Note: the PDK is modified. The flow below ran on IHP SG13G2 with a modified .lib file, in which the cells' delays, pin capacitances and power were randomly rescaled. The results are therefore not those of the original IHP SG13G2. The other PDK files (.lef, .gds, wire RC) are unchanged.

File: config.mk
export PLATFORM = ihp-sg13g2
export DESIGN_NAME = mc_ctrl
export DESIGN_NICKNAME = d
export VERILOG_FILES = /design/src/rtl/mc_ctrl.sv
export SDC_FILE = /design/constraint.sdc
export NUM_CORES = 1
export LEC_CHECK = 0
export ABC_AREA = 1
export BUFFER_PORTS_ARGS = -buffer_cell sg13g2_buf_4
export CORE_MARGIN = 24
export CORE_UTILIZATION = 30
export DETAILED_ROUTE_END_ITERATION = 8
export LIB_FILES = /design/modified/sg13g2_stdcell_typ_1p20V_25C.lib
export PLACE_DENSITY = 0.54
export SLEW_MARGIN = 15
export SYNTH_ARGS = -nofsm -noshare
export SYNTH_HDL_FRONTEND = slang
export SYNTH_SLANG_ARGS = --single-unit
export TNS_END_PERCENT = 5
File: constraint.sdc
create_clock -name clk -period 3.6 [get_ports clk]
set_clock_uncertainty 0.05 [all_clocks]
set_input_delay 0.72 -clock clk [delete_from_list [all_inputs] [get_ports clk]]
set_output_delay 0.72 -clock clk [all_outputs]
set_load 0.005 [all_outputs]
File: src/rtl/mc_ctrl.sv
// Multi-cycle sequencing FSM for the P5 MIPS core: drives the shared PC/IR/ALU/ALUOut datapath
// and a stallable data-memory handshake. state_o encoding follows the state list order (IDLE=0 .. HALT=13).
module mc_ctrl #(
    parameter int CNT_W        = 32,
    parameter bit ILLEGAL_TRAP = 1'b0
) (
    input  logic             clk,
    input  logic             reset_n,
    input  logic [5:0]       op,
    input  logic [5:0]       funct,
    input  logic             zero,
    input  logic             dm_ack,
    output logic             pc_write,
    output logic             ir_write,
    output logic             reg_write,
    output logic [1:0]       reg_dst,
    output logic [1:0]       wd_sel,
    output logic             alu_src_a,
    output logic [1:0]       alu_src_b,
    output logic [2:0]       alu_op,
    output logic [1:0]       ext_op,
    output logic [1:0]       pc_src,
    output logic             dm_req,
    output logic             dm_we,
    output logic             dm_sb,
    output logic             retire,
    output logic             illegal,
    output logic [CNT_W-1:0] instr_cnt,
    output logic [3:0]       state_o
);

    typedef enum logic [3:0] {
        S_IDLE   = 4'd0,
        S_FETCH  = 4'd1,
        S_DECODE = 4'd2,
        S_EXE_R  = 4'd3,
        S_EXE_I  = 4'd4,
        S_WB_ALU = 4'd5,
        S_MADDR  = 4'd6,
        S_MRD    = 4'd7,
        S_WB_MEM = 4'd8,
        S_MWR    = 4'd9,
        S_BRANCH = 4'd10,
        S_JUMP   = 4'd11,
        S_JR     = 4'd12,
        S_HALT   = 4'd13
    } state_t;

    localparam logic [5:0] OP_R   = 6'h00, OP_ORI = 6'h0d, OP_LUI = 6'h0f, OP_LW  = 6'h23;
    localparam logic [5:0] OP_SW  = 6'h2b, OP_SB  = 6'h28, OP_BEQ = 6'h04, OP_BNE = 6'h05;
    localparam logic [5:0] OP_J   = 6'h02, OP_JAL = 6'h03;
    localparam logic [5:0] F_ADD  = 6'h20, F_SUB  = 6'h22, F_SLL  = 6'h00, F_SLT  = 6'h2a;
    localparam logic [5:0] F_JR   = 6'h08;

    state_t           state_q, state_d;
    logic [CNT_W-1:0] cnt_q;

    logic is_r, c_ralu, c_imm, c_mem, c_br, c_jmp, c_jr;

    assign is_r   = (op == OP_R);
    assign c_ralu = is_r & ((funct == F_ADD) | (funct == F_SUB) | (funct == F_SLL) | (funct == F_SLT));
    assign c_jr   = is_r & (funct == F_JR);
    assign c_imm  = (op == OP_ORI) | (op == OP_LUI);
    assign c_mem  = (op == OP_LW) | (op == OP_SW) | (op == OP_SB);
    assign c_br   = (op == OP_BEQ) | (op == OP_BNE);
    assign c_jmp  = (op == OP_J) | (op == OP_JAL);

    always_ff @(posedge clk or negedge reset_n) begin
        if (!reset_n) begin
            state_q <= S_IDLE;
            cnt_q   <= '0;
        end else begin
            state_q <= state_d;
            if (retire) cnt_q <= cnt_q + CNT_W'(1);
        end
    end

    always_comb begin
        state_d   = state_q;
        pc_write  = 1'b0;
        ir_write  = 1'b0;
        reg_write = 1'b0;
        reg_dst   = 2'b00;
        wd_sel    = 2'b00;
        alu_src_a = 1'b0;
        alu_src_b = 2'b00;
        alu_op    = 3'd0;
        ext_op    = 2'b00;
        pc_src    = 2'b00;
        dm_req    = 1'b0;
        dm_we     = 1'b0;
        dm_sb     = 1'b0;
        retire    = 1'b0;
        illegal   = 1'b0;
        case (state_q)
            S_IDLE: state_d = S_FETCH;
            S_FETCH: begin
                ir_write  = 1'b1;
                pc_write  = 1'b1;
                alu_src_b = 2'b01;
                state_d   = S_DECODE;
            end
            S_DECODE: begin
                // Branch target is precomputed here so BRANCH only needs the compare.
                alu_src_b = 2'b11;
                ext_op    = 2'b01;
                if (c_ralu)     state_d = S_EXE_R;
                else if (c_imm) state_d = S_EXE_I;
                else if (c_mem) state_d = S_MADDR;
                else if (c_br)  state_d = S_BRANCH;
                else if (c_jmp) state_d = S_JUMP;
                else if (c_jr)  state_d = S_JR;
                else begin
                    illegal = 1'b1;
                    retire  = 1'b1;
                    state_d = ILLEGAL_TRAP ? S_HALT : S_FETCH;
                end
            end
            S_EXE_R: begin
                alu_src_a = 1'b1;
                case (funct)
                    F_SUB:   alu_op = 3'd1;
                    F_SLL:   alu_op = 3'd3;
                    F_SLT:   alu_op = 3'd4;
                    default: alu_op = 3'd0;
                endcase
                state_d = S_WB_ALU;
            end
            S_EXE_I: begin
                // lui relies on rs=0 in its encoding, so the same OR path yields imm<<16.
                alu_src_a = 1'b1;
                alu_src_b = 2'b10;
                ext_op    = (op == OP_LUI) ? 2'b10 : 2'b00;
                alu_op    = 3'd2;
                state_d   = S_WB_ALU;
            end
            S_WB_ALU: begin
                reg_write = 1'b1;
                reg_dst   = is_r ? 2'b01 : 2'b00;
                retire    = 1'b1;
                state_d   = S_FETCH;
            end
            S_MADDR: begin
                alu_src_a = 1'b1;
                alu_src_b = 2'b10;
                ext_op    = 2'b01;
                state_d   = (op == OP_LW) ? S_MRD : S_MWR;
            end
            S_MRD: begin
                dm_req = 1'b1;
                if (dm_ack) state_d = S_WB_MEM;
            end
            S_WB_MEM: begin
                reg_write = 1'b1;
                wd_sel    = 2'b01;
                retire    = 1'b1;
                state_d   = S_FETCH;
            end
            S_MWR: begin
                dm_req = 1'b1;
                dm_we  = 1'b1;
                dm_sb  = (op == OP_SB);
                if (dm_ack) begin
                    retire  = 1'b1;
                    state_d = S_FETCH;
                end
            end
            S_BRANCH: begin
                alu_src_a = 1'b1;
                alu_op    = 3'd1;
                pc_src    = 2'b01;
                pc_write  = ((op == OP_BEQ) & zero) | ((op == OP_BNE) & ~zero);
                retire    = 1'b1;
                state_d   = S_FETCH;
            end
            S_JUMP: begin
                pc_src   = 2'b10;
                pc_write = 1'b1;
                retire   = 1'b1;
                if (op == OP_JAL) begin
                    reg_write = 1'b1;
                    reg_dst   = 2'b10;
                    wd_sel    = 2'b10;
                end
                state_d = S_FETCH;
            end
            S_JR: begin
                pc_src   = 2'b11;
                pc_write = 1'b1;
                retire   = 1'b1;
                state_d  = S_FETCH;
            end
            S_HALT:  state_d = S_HALT;
            default: state_d = S_IDLE;
        endcase
    end

    assign instr_cnt = cnt_q;
    assign state_o   = state_q;

endmodule

File: ihp-sg13g2_excerpts/config.mk
# Some lines of ihp-sg13g2/config.mk
# The design's config.mk overrides what is set with ?=.
export DONT_USE_CELLS += \
sg13g2_lgcp_1 \
sg13g2_sighold \
sg13g2_slgcp_1 \
sg13g2_dfrbp_2
export IO_PLACER_V ?= Metal2
export IO_PLACER_H ?= Metal3
export MIN_ROUTING_LAYER    ?= Metal2
export MAX_ROUTING_LAYER    ?= Metal5
File: ihp-sg13g2_excerpts/tech.lef
# Some lines of ihp-sg13g2/lef/sg13g2_tech.lef
LAYER Metal1
  TYPE ROUTING ;
  DIRECTION HORIZONTAL ;
  PITCH 0.42 ;
  WIDTH 0.16 ;
END Metal1
LAYER Metal2
  TYPE ROUTING ;
  DIRECTION VERTICAL ;
  PITCH 0.48 ;
  WIDTH 0.20 ;
END Metal2
LAYER Metal3
  TYPE ROUTING ;
  DIRECTION HORIZONTAL ;
  PITCH 0.42 ;
  WIDTH 0.20 ;
END Metal3
LAYER Metal4
  TYPE ROUTING ;
  DIRECTION VERTICAL ;
  PITCH 0.48 ;
  WIDTH 0.20 ;
END Metal4
LAYER Metal5
  TYPE ROUTING ;
  DIRECTION HORIZONTAL ;
  PITCH 0.42 ;
  WIDTH 0.20 ;
END Metal5
# Some lines of ihp-sg13g2/lef/sg13g2_stdcell.lef
SITE CoreSite
  CLASS CORE ;
  SIZE 0.48 BY 3.78 ;
END CoreSite
File: ihp-sg13g2_excerpts/setRC.tcl
# Some lines of ihp-sg13g2/setRC.tcl
# kohm/um and pF/um, for estimates until the routed wires are extracted.
set_layer_rc -layer Metal2 -resistance 2.53519E-03 -capacitance 1.69121E-04
set_layer_rc -layer Metal3 -resistance 1.54329E-03 -capacitance 1.82832E-04
set_layer_rc -layer Metal4 -resistance 6.31424E-04 -capacitance 1.66454E-04
set_layer_rc -layer Metal5 -resistance 6.84051E-04 -capacitance 8.57431E-05
set_wire_rc -signal -resistance 2.07259E-03 -capacitance 1.73072E-04
set_wire_rc -clock -resistance 2.48603E-03 -capacitance 1.44812E-04
File: ihp-sg13g2_excerpts/modified/cells.lib
/* modified .lib (not the original values) */
/* Excerpt of the modified library that the flow read. It holds, for a selection of cell families,
   the type with the most total area after synthesis of the first run. It also covers part of the
   worst setup path after synthesis of the first run. Delay tables are given for some arcs of that
   path, cut to the rows and columns near its slews and loads. Further tables are examples, with
   their first few index points only. Other cells, attributes and tables are omitted. */
/* /design/modified/sg13g2_stdcell_typ_1p20V_25C.lib (modified) */
library (sg13g2_stdcell_typ_1p20V_25C) {
  delay_model : table_lookup;
  capacitive_load_unit (1,pf);
  leakage_power_unit : "1pW";
  time_unit : "1ns";
  voltage_unit : "1V";
  input_threshold_pct_fall : 50;
  input_threshold_pct_rise : 50;
  nom_voltage : 1.2;
  output_threshold_pct_fall : 50;
  output_threshold_pct_rise : 50;
  slew_lower_threshold_pct_fall : 20;
  slew_lower_threshold_pct_rise : 20;
  slew_upper_threshold_pct_fall : 80;
  slew_upper_threshold_pct_rise : 80;
  power_lut_template (POWER_7x7ds1) {
    variable_1 : input_transition_time;
    variable_2 : total_output_net_capacitance;
  }
  lu_table_template (TIMING_DELAY_7x7ds1) {
    variable_1 : input_net_transition;
    variable_2 : total_output_net_capacitance;
  }
  power_lut_template (passive_POWER_7x1ds1) {
    variable_1 : input_transition_time;
  }
  cell (sg13g2_a21oi_1) {
    area : 9.072;
    cell_leakage_power : 183.163;
    pin (Y) {
      direction : "output";
      function : "!((A1*A2)+B1)";
    }
    pin (A1) {
      direction : "input";
      capacitance : 0.00340573;
    }
    pin (A2) {
      direction : "input";
      capacitance : 0.00344592;
    }
    pin (B1) {
      direction : "input";
      capacitance : 0.00325247;
    }
  }
  cell (sg13g2_a21oi_2) {
    area : 14.5152;
    pin (Y) {
      direction : "output";
      function : "!((A1*A2)+B1)";
      timing () {
        related_pin : "A2";
        timing_sense : negative_unate;
        timing_type : combinational;
        cell_fall (TIMING_DELAY_7x7ds1) {
          index_1 ("0.0966, 0.174, 0.3294");
          index_2 ("0.001, 0.0468");
          values ( \
            "0.0803796, 0.205115", \
            "0.101365, 0.242869", \
            "0.130209, 0.305218" \
          );
        }
      }
    }
    pin (A1) {
      direction : "input";
      capacitance : 0.00656874;
    }
    pin (A2) {
      direction : "input";
      capacitance : 0.00687072;
    }
    pin (B1) {
      direction : "input";
      capacitance : 0.00637332;
    }
  }
  cell (sg13g2_and2_1) {
    area : 9.072;
    pin (X) {
      direction : "output";
      function : "(A*B)";
      timing () {
        related_pin : "A";
        timing_sense : positive_unate;
        timing_type : combinational;
        cell_fall (TIMING_DELAY_7x7ds1) {
          index_1 ("0.0186, 0.0966, 0.174");
          index_2 ("0.001, 0.0234");
          values ( \
            "0.0732947, 0.145987", \
            "0.116919, 0.191424", \
            "0.144109, 0.220697" \
          );
        }
      }
    }
    pin (A) {
      direction : "input";
      capacitance : 0.0032799;
    }
    pin (B) {
      direction : "input";
      capacitance : 0.00327159;
    }
  }
  cell (sg13g2_and3_1) {
    area : 12.7008;
    cell_leakage_power : 340.256;
    pin (X) {
      direction : "output";
      function : "(A*B*C)";
    }
    pin (A) {
      direction : "input";
      capacitance : 0.00327108;
    }
    pin (B) {
      direction : "input";
      capacitance : 0.00324359;
    }
    pin (C) {
      direction : "input";
      capacitance : 0.003254;
    }
  }
  cell (sg13g2_buf_1) {
    area : 7.2576;
    cell_leakage_power : 286.824;
    pin (X) {
      direction : "output";
      function : "A";
      timing () {
        related_pin : "A";
        timing_sense : positive_unate;
        timing_type : combinational;
        cell_rise (TIMING_DELAY_7x7ds1) {
          index_1 ("0.0186, 0.0966, 0.174");
          index_2 ("0.001, 0.0234, 0.039");
          values ( \
            "0.0626231, 0.145297, 0.200203", \
            "0.104548, 0.188027, 0.243023", \
            "0.130773, 0.215182, 0.270072" \
          );
        }
      }
    }
    pin (A) {
      direction : "input";
      capacitance : 0.00264817;
    }
  }
  cell (sg13g2_dfrbpq_1) {
    area : 48.9888;
    cell_leakage_power : 1118.03;
    pin (Q) {
      direction : "output";
      function : "IQ";
      timing () {
        related_pin : "CLK";
        timing_sense : non_unate;
        timing_type : rising_edge;
        cell_rise (TIMING_DELAY_7x7ds1) {
          index_1 ("0.0186, 0.0966, 0.174");
          index_2 ("0.001, 0.0234");
          values ( \
            "0.146933, 0.208263", \
            "0.18225, 0.24412", \
            "0.206379, 0.268135" \
          );
        }
      }
    }
    pin (CLK) {
      direction : "input";
      capacitance : 0.00252041;
      internal_power () {
        rise_power (passive_POWER_7x1ds1) {
          index_1 ("0.0186, 0.0966");
          values ( \
            "0.0112677, 0.0108737" \
          );
        }
      }
    }
    pin (D) {
      direction : "input";
      capacitance : 0.00129185;
    }
    pin (RESET_B) {
      direction : "input";
      capacitance : 0.00462886;
    }
    ff (IQ,IQN) {
      clear : "RESET_B'";
      clocked_on : "CLK";
      next_state : "D";
    }
  }
  cell (sg13g2_inv_1) {
    area : 5.4432;
    cell_leakage_power : 154.988;
    pin (Y) {
      direction : "output";
      function : "!(A)";
      timing () {
        related_pin : "A";
        timing_sense : negative_unate;
        timing_type : combinational;
        cell_rise (TIMING_DELAY_7x7ds1) {
          index_1 ("0.0186, 0.0966");
          index_2 ("0.001, 0.0234, 0.039");
          values ( \
            "0.0252946, 0.104423, 0.157609", \
            "0.0489951, 0.156676, 0.211981" \
          );
        }
      }
      internal_power () {
        related_pin : "A";
        rise_power (POWER_7x7ds1) {
          index_1 ("0.0186, 0.0966, 0.174");
          index_2 ("0.001, 0.0234, 0.039");
          values ( \
            "0.00144245, 0.0018549, 0.00184923", \
            "0.00144202, 0.00162531, 0.00169813", \
            "0.00161633, 0.00157239, 0.00161639" \
          );
        }
      }
    }
    pin (A) {
      direction : "input";
      capacitance : 0.00289612;
    }
  }
  cell (sg13g2_nand2_1) {
    area : 7.2576;
    cell_leakage_power : 116.994;
    pin (Y) {
      direction : "output";
      function : "!(A*B)";
    }
    pin (A) {
      direction : "input";
      capacitance : 0.00320338;
    }
    pin (B) {
      direction : "input";
      capacitance : 0.00330571;
    }
  }
  cell (sg13g2_nand2_2) {
    area : 10.8864;
    pin (Y) {
      direction : "output";
      function : "!(A*B)";
      timing () {
        related_pin : "A";
        timing_sense : negative_unate;
        timing_type : combinational;
        cell_fall (TIMING_DELAY_7x7ds1) {
          index_1 ("0.174, 0.3294");
          index_2 ("0.001, 0.0468, 0.078");
          values ( \
            "0.0949213, 0.323174, 0.435326", \
            "0.119847, 0.411995, 0.543102" \
          );
        }
      }
    }
    pin (A) {
      direction : "input";
      capacitance : 0.0062067;
    }
    pin (B) {
      direction : "input";
      capacitance : 0.00634157;
    }
  }
  cell (sg13g2_nor2_1) {
    area : 7.2576;
    cell_leakage_power : 103.654;
    pin (Y) {
      direction : "output";
      function : "!(A+B)";
      internal_power () {
        related_pin : "B";
        rise_power (POWER_7x7ds1) {
          index_1 ("0.0186, 0.0966, 0.174");
          index_2 ("0.001, 0.0234");
          values ( \
            "0.00163174, 0.00193694", \
            "0.00157081, 0.00175191", \
            "0.00168337, 0.00173576" \
          );
        }
      }
    }
    pin (A) {
      direction : "input";
      capacitance : 0.00325353;
    }
    pin (B) {
      direction : "input";
      capacitance : 0.00312339;
    }
  }
  cell (sg13g2_nor2b_1) {
    area : 9.072;
    pin (Y) {
      direction : "output";
      function : "!(A+!B_N)";
      timing () {
        related_pin : "A";
        timing_sense : negative_unate;
        timing_type : combinational;
        cell_fall (TIMING_DELAY_7x7ds1) {
          index_1 ("0.0186, 0.0966, 0.174");
          index_2 ("0.001, 0.0234");
          values ( \
            "0.0214276, 0.0722383", \
            "0.0422176, 0.117392", \
            "0.0533917, 0.151067" \
          );
        }
      }
    }
    pin (A) {
      direction : "input";
      capacitance : 0.00312812;
    }
    pin (B_N) {
      direction : "input";
      capacitance : 0.00242455;
    }
  }
  cell (sg13g2_xnor2_1) {
    area : 14.5152;
    cell_leakage_power : 358.371;
    pin (Y) {
      direction : "output";
      function : "!(A^B)";
      timing () {
        related_pin : "A";
        timing_sense : non_unate;
        timing_type : combinational;
        cell_rise (TIMING_DELAY_7x7ds1) {
          index_1 ("0.0186, 0.0966, 0.174");
          index_2 ("0.001, 0.0234");
          values ( \
            "0.0516763, 0.177094", \
            "0.0778409, 0.207654", \
            "0.0940948, 0.234049" \
          );
        }
      }
    }
    pin (A) {
      direction : "input";
      capacitance : 0.00640884;
    }
    pin (B) {
      direction : "input";
      capacitance : 0.00580067;
    }
  }
}
# results with the modified .lib
### Word-level counts from Yosys, hierarchy flattened

Index checks and enable logic that the tools add are counted.

* $add $sub $neg: 1
* eq/ne operators: 28
* mux-type cells: 37
* bitwise logic cells: 14
* reductions and logical operators: 13

Operators with widths (number)
* == test 6 bit, second input constant: 6
* 2-to-1 mux 4 bit: 9
* adder 32 x 1 -> 32 bit, second input constant: 1
* case mux 4 bit (8 select lines): 1
* == test 4 bit, second input constant: 6
* == test 6 x 4 -> 1 bit, second input constant: 3
* case mux 3 bit (3 select lines): 2
* == test 4 x 3 -> 1 bit, second input constant: 4
* 2-to-1 mux 1 bit: 15
* == test 6 x 2 -> 1 bit, second input constant: 2
* == test 6 x 3 -> 1 bit, second input constant: 2
* zero test 6 bit: 2
* case mux 2 bit (2 select lines): 3
* case mux 2 bit (3 select lines): 2
* OR reduction 2 bit: 5
* bitwise OR 1 bit: 9
* == test 4 x 2 -> 1 bit, second input constant: 2
* OR reduction 6 bit: 1
* OR reduction 5 bit: 1
* bitwise AND 1 bit: 4
* == test 4 x 1 -> 1 bit, second input constant: 1
* zero test 4 bit: 1
* 2-to-1 mux 2 bit: 2
* != test 2 bit, second input constant: 2
* other kinds (6): 7

* register bits: 36
* input bits: 16
* output and inout port bits: 58

### Depth between registers and ports, before layout

Gate-level depths: netlist of the first run.

* depth after elaboration: 9
* gate-level depth with buffers: 18
* gate-level depth less buffers: 18

### Worst setup path after synthesis of the first run

OpenSTA, ideal clock, no wires.

* path kind: input to register
* start: input port op[4]
* end: register cnt_q[30], in the netlist instr_cnt[30]
* setup time: 0.113 ns
* arrival time: 2.758 ns
* data required time: 3.437 ns
* setup slack: 0.679 ns
* stages on the path: 18
* buffers on the path: 0
* path through: nor2_1 inv_1 nor2b_1 and2_1 nor2_1 nor2b_1 a21oi_2 nor4_2 inv_2 nor4_2 inv_2 nor4_2 nand2_2 nor4_2 nand2_2 nor4_1 nor2_1 nor2_1

* longest elaborated chain between the ends: 9
* elaborated cells between the ends (all ways): 24

Ends and longest elaborated chain
* from (decl): RTL line 9 `input logic [5:0] op,`
* zero test 6 bit: RTL line 60 `assign is_r = (op == OP_R);`
* bitwise AND 1 bit: RTL line 62 `assign c_jr = is_r & (funct == F_JR);`
* 2-to-1 mux 1 bit: RTL line 112 `else if (c_jr) state_d = S_JR;`
* 2-to-1 mux 1 bit: RTL line 111 `else if (c_jmp) state_d = S_JUMP;`
* 2-to-1 mux 1 bit: RTL line 110 `else if (c_br) state_d = S_BRANCH;`
* 2-to-1 mux 1 bit: RTL line 109 `else if (c_mem) state_d = S_MADDR;`
* 2-to-1 mux 1 bit: RTL line 108 `else if (c_imm) state_d = S_EXE_I;`
* 2-to-1 mux 1 bit *: RTL line 107 `if (c_ralu) state_d = S_EXE_R;`
* case mux 1 bit (3 select lines) *: RTL line 95 `case (state_q)`
* to (signal assigned): RTL line 74 `if (retire) cnt_q <= cnt_q + CNT_W'(1);`
* to (decl): RTL line 56 `logic [CNT_W-1:0] cnt_q;`

Every way passes the cells marked *; elsewhere a longest branch is shown, timed or not.
A chain may end at the register's enable or synchronous reset.

### Worst setup path after layout of the first run

Ends and elaborated chain as after synthesis.

### The excerpt's cells in the synthesized netlist of the first run

Instances and area
* dfrbpq_1: number 36, area of all instances 1763.6 um^2
* inv_1: number 68, area of all instances 370.1 um^2
* nor2_1: number 51, area of all instances 370.1 um^2
* xnor2_1: number 21, area of all instances 304.8 um^2
* a21oi_1: number 13, area of all instances 117.9 um^2
* nand2_1: number 14, area of all instances 101.6 um^2
* nor2b_1: number 10, area of all instances 90.7 um^2
* and3_1: number 5, area of all instances 63.5 um^2
* nand2_2: number 3, area of all instances 32.7 um^2
* a21oi_2: number 1, area of all instances 14.5 um^2
* and2_1: number 1, area of all instances 9.1 um^2
* buf_1: number 1, area of all instances 7.3 um^2
* types not in the excerpt (12): number 54, area of all instances 616.9 um^2
* total: number 278, area of all instances 3862.9 um^2

### Worst setup path after synthesis of the first run, arc by arc

OpenSTA, ideal clock, no wires.

* path kind: input to register
* arrival at the input port: 0.7200 ns

Arc by arc
* nor2_1: arc A -> Y, edges rise -> fall, input transition 0.0000 ns, load 0.0060 pF, arc delay 0.0287 ns, output arrival 0.7487 ns
* inv_1: arc A -> Y, edges fall -> rise, input transition 0.0252 ns, load 0.0032 pF, arc delay 0.0353 ns, output arrival 0.7840 ns
* nor2b_1: arc A -> Y, edges rise -> fall, input transition 0.0279 ns, load 0.0064 pF, arc delay 0.0369 ns, output arrival 0.8210 ns
* and2_1: arc A -> X, edges fall -> fall, input transition 0.0332 ns, load 0.0063 pF, arc delay 0.0988 ns, output arrival 0.9198 ns
* nor2_1: arc B -> Y, edges fall -> rise, input transition 0.0398 ns, load 0.0058 pF, arc delay 0.0695 ns, output arrival 0.9893 ns
* nor2b_1: arc B_N -> Y, edges rise -> rise, input transition 0.0684 ns, load 0.0128 pF, arc delay 0.1594 ns, output arrival 1.1486 ns
* a21oi_2: arc A2 -> Y, edges rise -> fall, input transition 0.1217 ns, load 0.0328 pF, arc delay 0.1775 ns, output arrival 1.3261 ns
* nor4_2: arc D -> Y, edges fall -> rise, input transition 0.1498 ns, load 0.0117 pF, arc delay 0.1620 ns, output arrival 1.4881 ns
* inv_2: arc A -> Y, edges rise -> fall, input transition 0.1677 ns, load 0.0088 pF, arc delay 0.0741 ns, output arrival 1.5622 ns
* nor4_2: arc D -> Y, edges fall -> rise, input transition 0.0534 ns, load 0.0149 pF, arc delay 0.1543 ns, output arrival 1.7165 ns
* inv_2: arc A -> Y, edges rise -> fall, input transition 0.1826 ns, load 0.0088 pF, arc delay 0.0766 ns, output arrival 1.7931 ns
* nor4_2: arc D -> Y, edges fall -> rise, input transition 0.0558 ns, load 0.0155 pF, arc delay 0.1586 ns, output arrival 1.9517 ns
* nand2_2: arc A -> Y, edges rise -> fall, input transition 0.1875 ns, load 0.0145 pF, arc delay 0.1662 ns, output arrival 2.1179 ns
* nor4_2: arc D -> Y, edges fall -> rise, input transition 0.1282 ns, load 0.0155 pF, arc delay 0.1796 ns, output arrival 2.2975 ns
* nand2_2: arc A -> Y, edges rise -> fall, input transition 0.1943 ns, load 0.0175 pF, arc delay 0.1833 ns, output arrival 2.4808 ns
* nor4_1: arc D -> Y, edges fall -> rise, input transition 0.1426 ns, load 0.0064 pF, arc delay 0.1702 ns, output arrival 2.6510 ns
* nor2_1: arc B -> Y, edges rise -> fall, input transition 0.1773 ns, load 0.0030 pF, arc delay 0.0627 ns, output arrival 2.7137 ns
* nor2_1: arc B -> Y, edges fall -> rise, input transition 0.0442 ns, load 0.0013 pF, arc delay 0.0438 ns, output arrival 2.7575 ns

* arrival time: 2.7575 ns
* data required time: 3.4369 ns
* setup slack: 0.6794 ns

# results with the modified .lib
==> flow_metrics.py, run 1 <==
metrics = {
    "setup_path": {
        "path_depth": 19,
        "worst-path-buf-inv": 4,
        "max_stage_delay_ns": 0.23,
        "path_cells": "buf_4 > nor2_1 > inv_1 > nor2b_1 > and2_1 > nor2_1 > nor2b_1 > a21oi_2 > nor4_2 > inv_2 > nor4_2 > inv_2 > nor4_2 > nand2_2 > nor4_2 > nand2_2 > nor4_1 > nor2_1 > nor2_1",
        "slowest_stage": "nand2_2",
        "crit_fanout": 7,
        "critPathLaunchType": "primary input",
        "end_kind": "register",
        "worstPathArrival_ns": 3.22,
        "regToRegSetupSlack_ns": 0.73,
        "r2r_start": "state_o[1]",
        "crit_family": "simple AND/OR/NAND/NOR gates",
        "rr_worst_depth": 16,
        "critical_path_required_ns": 3.74,
        "critPathKind": "in2reg",
        "r2r-end": "instr_cnt[30]",
    },
    "sta": {
        "slew_headroom_pct": 88.3,
        "setup_viol": 0,
        "drv_fanout": 0,
        "finalHoldViolCount": 0,
        "rsz0062_at_grt": "no",
        "finalSetupTns_ns": 0,
        "maxSlewViolCount": 0,
        "fin_crit_sh_pct": 85.5,
        "finalCriticalPeriod_ns": 3.08,
        "tightest_slew_ns": 0.292,
        "fmax_ghz": 0.325,
    },
    "clocking": {
        "clk_latency_ns": 0.30,
        "hold_buffers": 0,
        "ctsResizeCount": 0,
        "cts-root-buf": "buf_4",
        "cts_buffers": 9,
        "clockBufferDepth": 2,
        "htree_levels": 3,
        "postCtsSetupBuffers": 0,
        "clock-sinks": 36,
        "clk_pin_slew_ns": 0.05,
        "cts_tree": "done",
    },
    "synth": {
        "synth_area_um2": 3860,
        "synthesis.nets": 294,
        "ys_ff_latch": 36,
        "yosysUniqueCellTypes": 24,
        "yosysSeqAreaShare_pct": 45.7,
        "syn_area_per_cell_um2": 13.9,
        "synth_top_flop_cell": "dfrbpq_1",
        "syn_inst": 278,
        "yosys_warnings": 1,
    },
    "global_route": {
        "grt_pass1_wl_mm": 13.5,
        "grtUsageTotal_pct": 4.69,
        "grt_pass1_vias": 2032,
        "overflow": 0,
        "grt_start_max_net_pins": 9,
        "antenna_found_initial": 0,
    },
    "power": {
        "p_leak_nw": 688,
        "power.density_nw_per_um2": 227,
        "ir_drop_mv": 2.01,
    },
    "run": {
        "max-cap-violations": 0,
    },
    "hold_path": {
        "hp-class": "reg2reg",
        "hold_depth": 1,
        "hold_path_end": "instr_cnt[0]",
        "min_from": "instr_cnt[0]",
    },
    "routing": {
        "first_pass_iters": 4,
        "metal2Wirelength_mm": 5.42,
        "drt_wl_total_mm": 8.86,
        "via_per_inst": 5.25,
        "wl_per_cell_um": 24.0,
        "drc_errors": 0,
        "first_iter_violations": 82,
        "wl_metal3_mm": 3.35,
        "wl_metal4_um": 91,
        "route.antenna.remaining_nets": 0,
        "num_vias": 1938,
    },
    "cells_and_area": {
        "finalInstanceArea_um2": 5120,
        "diodes": 0,
        "final_layout_size_suffix_gt1_share_pct": 26.8,
        "nets": 383,
        "areaGrowthSynthToFinish_pct": 32.5,
        "layout_commonest_cell": "buf_4",
        "final_cell_mix": "buf_4, inv_1, nor2_1",
        "finalCoreUtilization_pct": 41.2,
    },
    "placed_design": {
        "placed_area_um2": 4960,
        "gp_congestion": 0.501,
        "hpwlAfterDp_mm": 7.54,
        "port_buffers": 73,
    },
    "floorplan": {
        "die-area_um2": 26100,
        "dieHeight_um": 161,
        "rows": 29,
        "taps": 0,
        "fp.dieW_um": 161,
        "start_util_pct": 31.1,
        "core_um2": 12400,
        "ios": 74,
    },
    "status": {
        "outcome": "finished clean",
    },
}
-- where the power goes --
part           internal, W  total, W  switching (W)
logic             0.000138  0.000331       0.000193
clock network    0.0000682  0.000158      0.0000889
registers         0.000626  0.000676      0.0000498
-- stage by stage --
| stage | instances | setup WS, ns | hold slack (ns) | total power (W) |
|---|---|---|---|---|
| floorplan | 278 | 0.679 | 0.212 | 0.000834 |
| global placement | 356 | 0.291 | 0.229 | 0.00103 |
| detailed placement | 356 | 0.232 | 0.223 | 0.00102 |
| CTS | 369 | 0.548 | 0.237 | 0.00118 |
| global route | 369 | 0.292 | 0.254 | 0.00124 |
| finish | 369 | 0.522 | 0.232 | 0.00116 |
-- cell type report --
type | instances | area, um2
fillers | 807 | 7300
multi-input cells | 168 | 1680
inverters | 73 | 414
clock buffers | 13 | 160
repair buffers | 79 | 1100
flip-flops and latches | 36 | 1760
-- synthesized netlist by cell type (all sizes together) (4+ instances only) --
cell	instances	area, um2
a21oi	14	132
and3	5	63.5
dfrbpq	36	1760
inv	73	414
nand2	17	134
nor2	53	392
nor2b	10	90.7
nor3	21	191
nor4	13	207
xnor2	21	305
xor2	4	58.1
-- worst max path at each step --
stage          startpoint            end
5_1_grt             op[4]  instr_cnt[30]
6_report            op[4]  instr_cnt[30]
2_1_floorplan       op[4]  instr_cnt[30]
3_3_place_gp        op[3]  instr_cnt[30]
4_1_cts             op[4]  instr_cnt[30]
3_5_place_dp        op[4]  instr_cnt[30]
-- per-layer routing --
layer / vias to the layer above / share of wire [%] / GRT usage [%]
Metal3: 25 / 38 / 6.75
Metal5: - / 0 / 0
Metal2: 854 / 61 / 12.7
Metal4: 0 / 1.0 / 0
Metal1: 1059 / - / -
-- logic make-up (layout without fill, tap and decap cells) --
kind of cell,count (synthesis),count (layout),synth area share (%)
and+or+nand+nor,128,128,30.2
buffers and inverters,74,165,10.9
DFF,36,36,45.7
xor gates and xnor gates,25,25,9.39
AOI/OAI and AO/OA,15,15,3.80
-- worst register-to-register path, delay by kind of cell, from the launching register on --
kind	cells	stage delay, ns
compound gates	1	0.22
buf+inv	3	0.24
simple gates	12	1.98
flops	1	0.26
-- sequential cells by signal, summed over array words and instances, names as in the netlist --
name       flops
instr_cnt     32
state_o        4
No activity file was read; power rests on OpenSTA's default activity.
==> inputs of run 2 (changes only) <==
- PLACE_DENSITY: 0.54 -> 0.56
- clock period: 3.6 -> 2.6 ns (I/O delays scaled with it)
# results with the modified .lib
==> flow_metrics.py, run 2 (synthesis results as in run 1) <==
metrics = {
    "sta": {
        "finalCriticalPeriod_ns": 2.42,
        "drv_fanout": 0,
        "finalHoldViolCount": 0,
        "setup_viol": 0,
        "slew_headroom_pct": 89.4,
        "fmax_ghz": 0.413,
        "rsz0062_at_grt": "yes",
        "finalSetupTns_ns": 0,
        "fin_crit_sh_pct": 93.1,
        "tightest_slew_ns": 0.267,
        "maxSlewViolCount": 0,
    },
    "cells_and_area": {
        "fill_cells": 802,
        "final_layout_size_suffix_gt1_share_pct": 25.2,
        "diodes": 0,
        "finalCoreUtilization_pct": 43.5,
        "final_cell_mix": "buf_4, inv_1, nor2_1",
        "layout_commonest_cell": "buf_4",
        "layout.cells.non_filler": 405,
        "nets": 419,
        "largest_reg_flops": 32,
        "areaGrowthSynthToFinish_pct": 39.8,
    },
    "floorplan": {
        "start_util_pct": 31.1,
        "fp.dieW_um": 161,
        "dieHeight_um": 161,
        "rows": 29,
        "die-area_um2": 26100,
        "taps": 0,
        "core_um2": 12400,
        "ios": 74,
    },
    "clocking": {
        "cts-root-buf": "buf_4",
        "htree_levels": 3,
        "cts_buffers": 9,
        "clock-sinks": 36,
        "cts_tree": "done",
        "clk_pin_slew_ns": 0.05,
        "postCtsSetupBuffers": 0,
        "clockBufferDepth": 2,
        "clk_latency_ns": 0.30,
    },
    "setup_path": {
        "path_cells": "buf_4 > nor2_1 > inv_1 > nor2b_1 > and2_1 > nor2_1 > nor2b_1 > a21oi_2 > nor4_2 > inv_2 > nor4_2 > inv_2 > nor4_2 > nand2_2 > nor4_2 > nand2_2 > nor2_1 > a21oi_1 > nor2_1",
        "critPathLaunchType": "primary input",
        "critical_path_required_ns": 2.73,
        "end_kind": "register",
        "worstPathArrival_ns": 2.55,
        "slowest_stage": "nor2b_1",
        "crit_fanout": 4,
        "critPathKind": "in2reg",
        "max_stage_delay_ns": 0.17,
    },
    "global_route": {
        "grt_pass1_vias": 2162,
        "grtUsageTotal_pct": 4.91,
        "grt_pass1_wl_mm": 14.2,
        "antenna_found_initial": 0,
        "overflow": 0,
        "grt_start_max_net_pins": 9,
    },
    "routing": {
        "metal2Wirelength_mm": 5.26,
        "first_pass_iters": 4,
        "num_vias": 2007,
        "wl_per_cell_um": 22.1,
        "wl_metal4_um": 38,
        "drc_errors": 0,
        "wl_metal3_mm": 3.67,
        "topRoutingLayerUsed": "Metal4",
        "route.antenna.remaining_nets": 0,
        "via_per_inst": 4.96,
        "first_iter_violations": 92,
        "drt_wl_total_mm": 8.96,
    },
    "run": {
        "max-cap-violations": 0,
    },
    "power": {
        "power.density_nw_per_um2": 303,
        "p_leak_nw": 671,
        "ir_drop_mv": 3.75,
    },
    "placed_design": {
        "port_buffers": 73,
        "numPlacedInstances": 392,
        "hpwlAfterDp_mm": 7.76,
        "gp_congestion": 0.495,
    },
    "hold_path": {
        "hp-class": "reg2reg",
    },
    "status": {
        "outcome": "finished clean",
    },
}
==> run 2: changes by cell type in the layout (fill, tap and decap cells not counted) <==
cell / before / now
buf_1: 10 / 45
buf_2: 0 / 1
nor3_1: 21 / 20
nor3_2: 0 / 1
nor4_1: 7 / 6
nor4_2: 6 / 7
==> run 2: final timing paths <==
kind | slack, ns | startpoint | to | depth (start not counted)
max in group asynchronous | 1.50 | reset_n | instr_cnt[24] | 3
setup / recovery | 0.18 | op[4] | instr_cnt[29] | 19
hold reg to reg | 0.24 | instr_cnt[0] | instr_cnt[0] | 1
setup reg to reg | 0.20 | state_o[3] | instr_cnt[29] | 18
hold / removal | 0.24 | instr_cnt[0] | instr_cnt[0] | 1
min in group asynchronous | 0.38 | reset_n | instr_cnt[21] | 1
==> run 2: final cells by class <==
class | count | area [um2] | share of cell area (%)
Inverter | 73 | 414 | 7.66
Timing Repair Buffer | 115 | 1370 | 25.3
Sequential cell | 36 | 1760 | 32.7
Multi-Input combinational cell | 168 | 1700 | 31.4
Clock buffer | 13 | 160 | 2.96
==> run 2: per-layer routing <==
| layer | track usage [%] | up-vias |
|---|---|---|
| Metal1 | - | 1138 |
| Metal2 | 12.9 | 857 |
| Metal3 | 7.32 | 12 |
| Metal4 | 0 | 0 |
| Metal5 | 0 | - |
==> run 2: metrics by stage <==
stage	total power, W	hold WS (ns)	worst slack (ns)	cell area (um2)
floorplan	0.00115	0.212	-0.121	3860
global placement	0.00143	0.220	-0.122	5220
detailed placement	0.00143	0.224	-0.163	5220
CTS	0.00165	0.238	0.160	5380
global route	0.00174	0.257	-0.100	5400
finish	0.00163	0.242	0.180	5400
==> run 2: repair_timing <==
action                                  in CTS  in global routing
hold buffers                                 0                  0
resized for setup                            0                  2
endpoints found under the setup margin       0                  7
==> run 2: power by group <==
group / internal, W / switching [W] / total (W)
Combinational: 0.000199 / 0.000273 / 0.000472
Sequential: 0.000867 / 0.0000748 / 0.000942
Clock: 0.0000944 / 0.000125 / 0.000220
==> run 2: worst max-delay path, delay by kind of cell <==
family,cells,cell delay [ns]
buf+inv,4,0.26
simple gates,13,1.52
compound gates,2,0.25
==> inputs of run 3 (changes only) <==
- REMOVE_ABC_BUFFERS: not set -> 1
# results with the modified .lib
==> flow_metrics.py, run 3 (synthesis results as in run 1) <==
metrics = {
    "status": {
        "outcome": "complete, but fails checks",
        "failed_checks": "setup timing",
    },
    "sta": {
        "maxSlewViolCount": 0,
        "tightest_slew_ns": 0.285,
        "fin_crit_sh_pct": 101,
        "worst_slack_ns": -0.0350,
        "setup_viol": 3,
        "slew_headroom_pct": 88.6,
        "drv_fanout": 0,
        "rsz0062_at_grt": "yes",
        "whs_ns": 0.234,
        "finalCriticalPeriod_ns": 2.63,
        "fmax_ghz": 0.380,
        "finalHoldViolCount": 0,
    },
    "global_route": {
        "grt_pass1_wl_mm": 14.4,
        "antenna_found_initial": 0,
        "grt_start_max_net_pins": 9,
        "grt_pass1_vias": 2145,
        "overflow": 0,
        "grtUsageTotal_pct": 4.90,
    },
    "setup_path": {
        "cpMostUsedCell": "nor4_2",
        "critPathLaunchType": "primary input",
        "slowest_stage": "nand2_2",
        "critPathKind": "in2reg",
        "worstPathArrival_ns": 2.78,
        "max_stage_delay_ns": 0.22,
        "end_kind": "register",
        "critical_path_required_ns": 2.75,
        "path_cells": "buf_8 > nor2_2 > nor2b_2 > nand2_2 > nor2_2 > nor4_2 > a21oi_2 > nor4_2 > inv_2 > nor4_2 > inv_2 > nor4_2 > nand2_2 > nor4_2 > nand2_2 > buf_1 > buf_1 > xnor2_1",
        "crit_fanout": 4,
    },
    "placed_design": {
        "pre_cts_ws_ns": -0.275,
        "placed_area_um2": 5220,
        "port_buffers": 73,
        "gp_congestion": 0.488,
        "hpwlAfterDp_mm": 7.71,
        "numPlacedInstances": 392,
    },
    "routing": {
        "first_iter_violations": 81,
        "wl_per_cell_um": 22.2,
        "num_vias": 2078,
        "drt_wl_total_mm": 9.14,
        "drc_errors": 0,
        "route.antenna.remaining_nets": 0,
        "first_pass_iters": 4,
        "via_per_inst": 5.04,
    },
    "cells_and_area": {
        "final_cell_mix": "buf_4, inv_1, buf_1",
        "finalInstanceArea_um2": 5620,
        "layout_commonest_cell": "buf_4",
        "layout.cells.non_filler": 412,
        "fill_cells": 772,
        "diodes": 0,
        "areaGrowthSynthToFinish_pct": 45.6,
        "nets": 426,
        "largest_reg_flops": 32,
        "final_layout_size_suffix_gt1_share_pct": 31.1,
    },
    "power": {
        "ir_drop_mv": 4.02,
        "power.density_nw_per_um2": 297,
        "power.total_w": 0.00167,
        "p_leak_nw": 669,
    },
    "clocking": {
        "htree_levels": 3,
        "clk_latency_ns": 0.30,
        "cts_tree": "done",
        "clk_pin_slew_ns": 0.05,
        "cts_buffers": 9,
        "clockBufferDepth": 2,
        "cts-root-buf": "buf_4",
        "clock-sinks": 36,
        "hold_buffers": 0,
    },
    "floorplan": {
        "rows": 29,
        "taps": 0,
        "ios": 74,
        "die-area_um2": 26100,
        "start_util_pct": 31.1,
        "fp.dieW_um": 161,
        "core_um2": 12400,
        "dieHeight_um": 161,
    },
    "run": {
        "max-cap-violations": 0,
    },
    "hold_path": {
        "hp-class": "reg2reg",
    },
}
run 3: changes by cell type in the layout (fill, tap and decap cells not counted), moves of 3 or more:
cell,delta
buf_1,+7
inv_1,-6
inv_2,+6
nand2_1,-5
nand2_2,+5
nor2_1,-5
nor2_2,+5
buf_4,-4
dfrbpq_1,-4
dfrbpq_2,+4
nor2b_1,-3
nor2b_2,+3
run 3: final timing paths:
path	to	cells after the start	slack, ns	startpoint
min reg2reg	instr_cnt[23]	1	0.23	instr_cnt[23]
min	instr_cnt[23]	1	0.23	instr_cnt[23]
min in group asynchronous	instr_cnt[21]	1	0.39	reset_n
max reg2reg	instr_cnt[27]	16	0.02	state_o[1]
max in group asynchronous	instr_cnt[15]	3	1.57	reset_n
max	instr_cnt[27]	18	-0.03	op[5]
run 3: what timing repair did:
action	4_1_cts	5_1_grt
resized for setup	0	34
setup buffers	0	7
endpoints found under the setup margin	0	11
run 3: through the flow:
stage | TNS, ns | utilization, %
global placement | -1.20 | 42.1
finish | -0.0841 | 45.3
CTS | 0 | 43.3
detailed placement | -1.74 | 42.1
global route | -0.968 | 45.3
floorplan | -0.407 | -
run 3: worst max-delay path: cells and delay by family:
kind                      cells  cell delay (ns)
buffers and inverters         5             0.45
AOI/OAI and AO/OA             1             0.14
xor gates and xnor gates      1             0.08
and+or+nand+nor              11             1.57
run 3: metal layers:
| layer | global-route usage [%] | wire length, um | share of wire, % |
|---|---|---|---|
| Metal2 | 13.3 | 5530 | 60 |
| Metal5 | 0 | 0 | 0 |
| Metal4 | 0 | 149 | 1.6 |
| Metal3 | 7.01 | 3460 | 38 |
run 3: power breakdown:
part           switching [W]  total, W  internal, W
logic               0.000294  0.000507     0.000213
clock network       0.000123  0.000218    0.0000944
registers          0.0000718  0.000944     0.000872
run 3: cell type report:
class | instances | area [um2] | area share, %
repair buffers | 122 | 1500 | 26.6
inverters | 73 | 425 | 7.55
multi-input cells | 168 | 1770 | 31.5
clock buffers | 13 | 160 | 2.84
flip-flops and latches | 36 | 1770 | 31.5
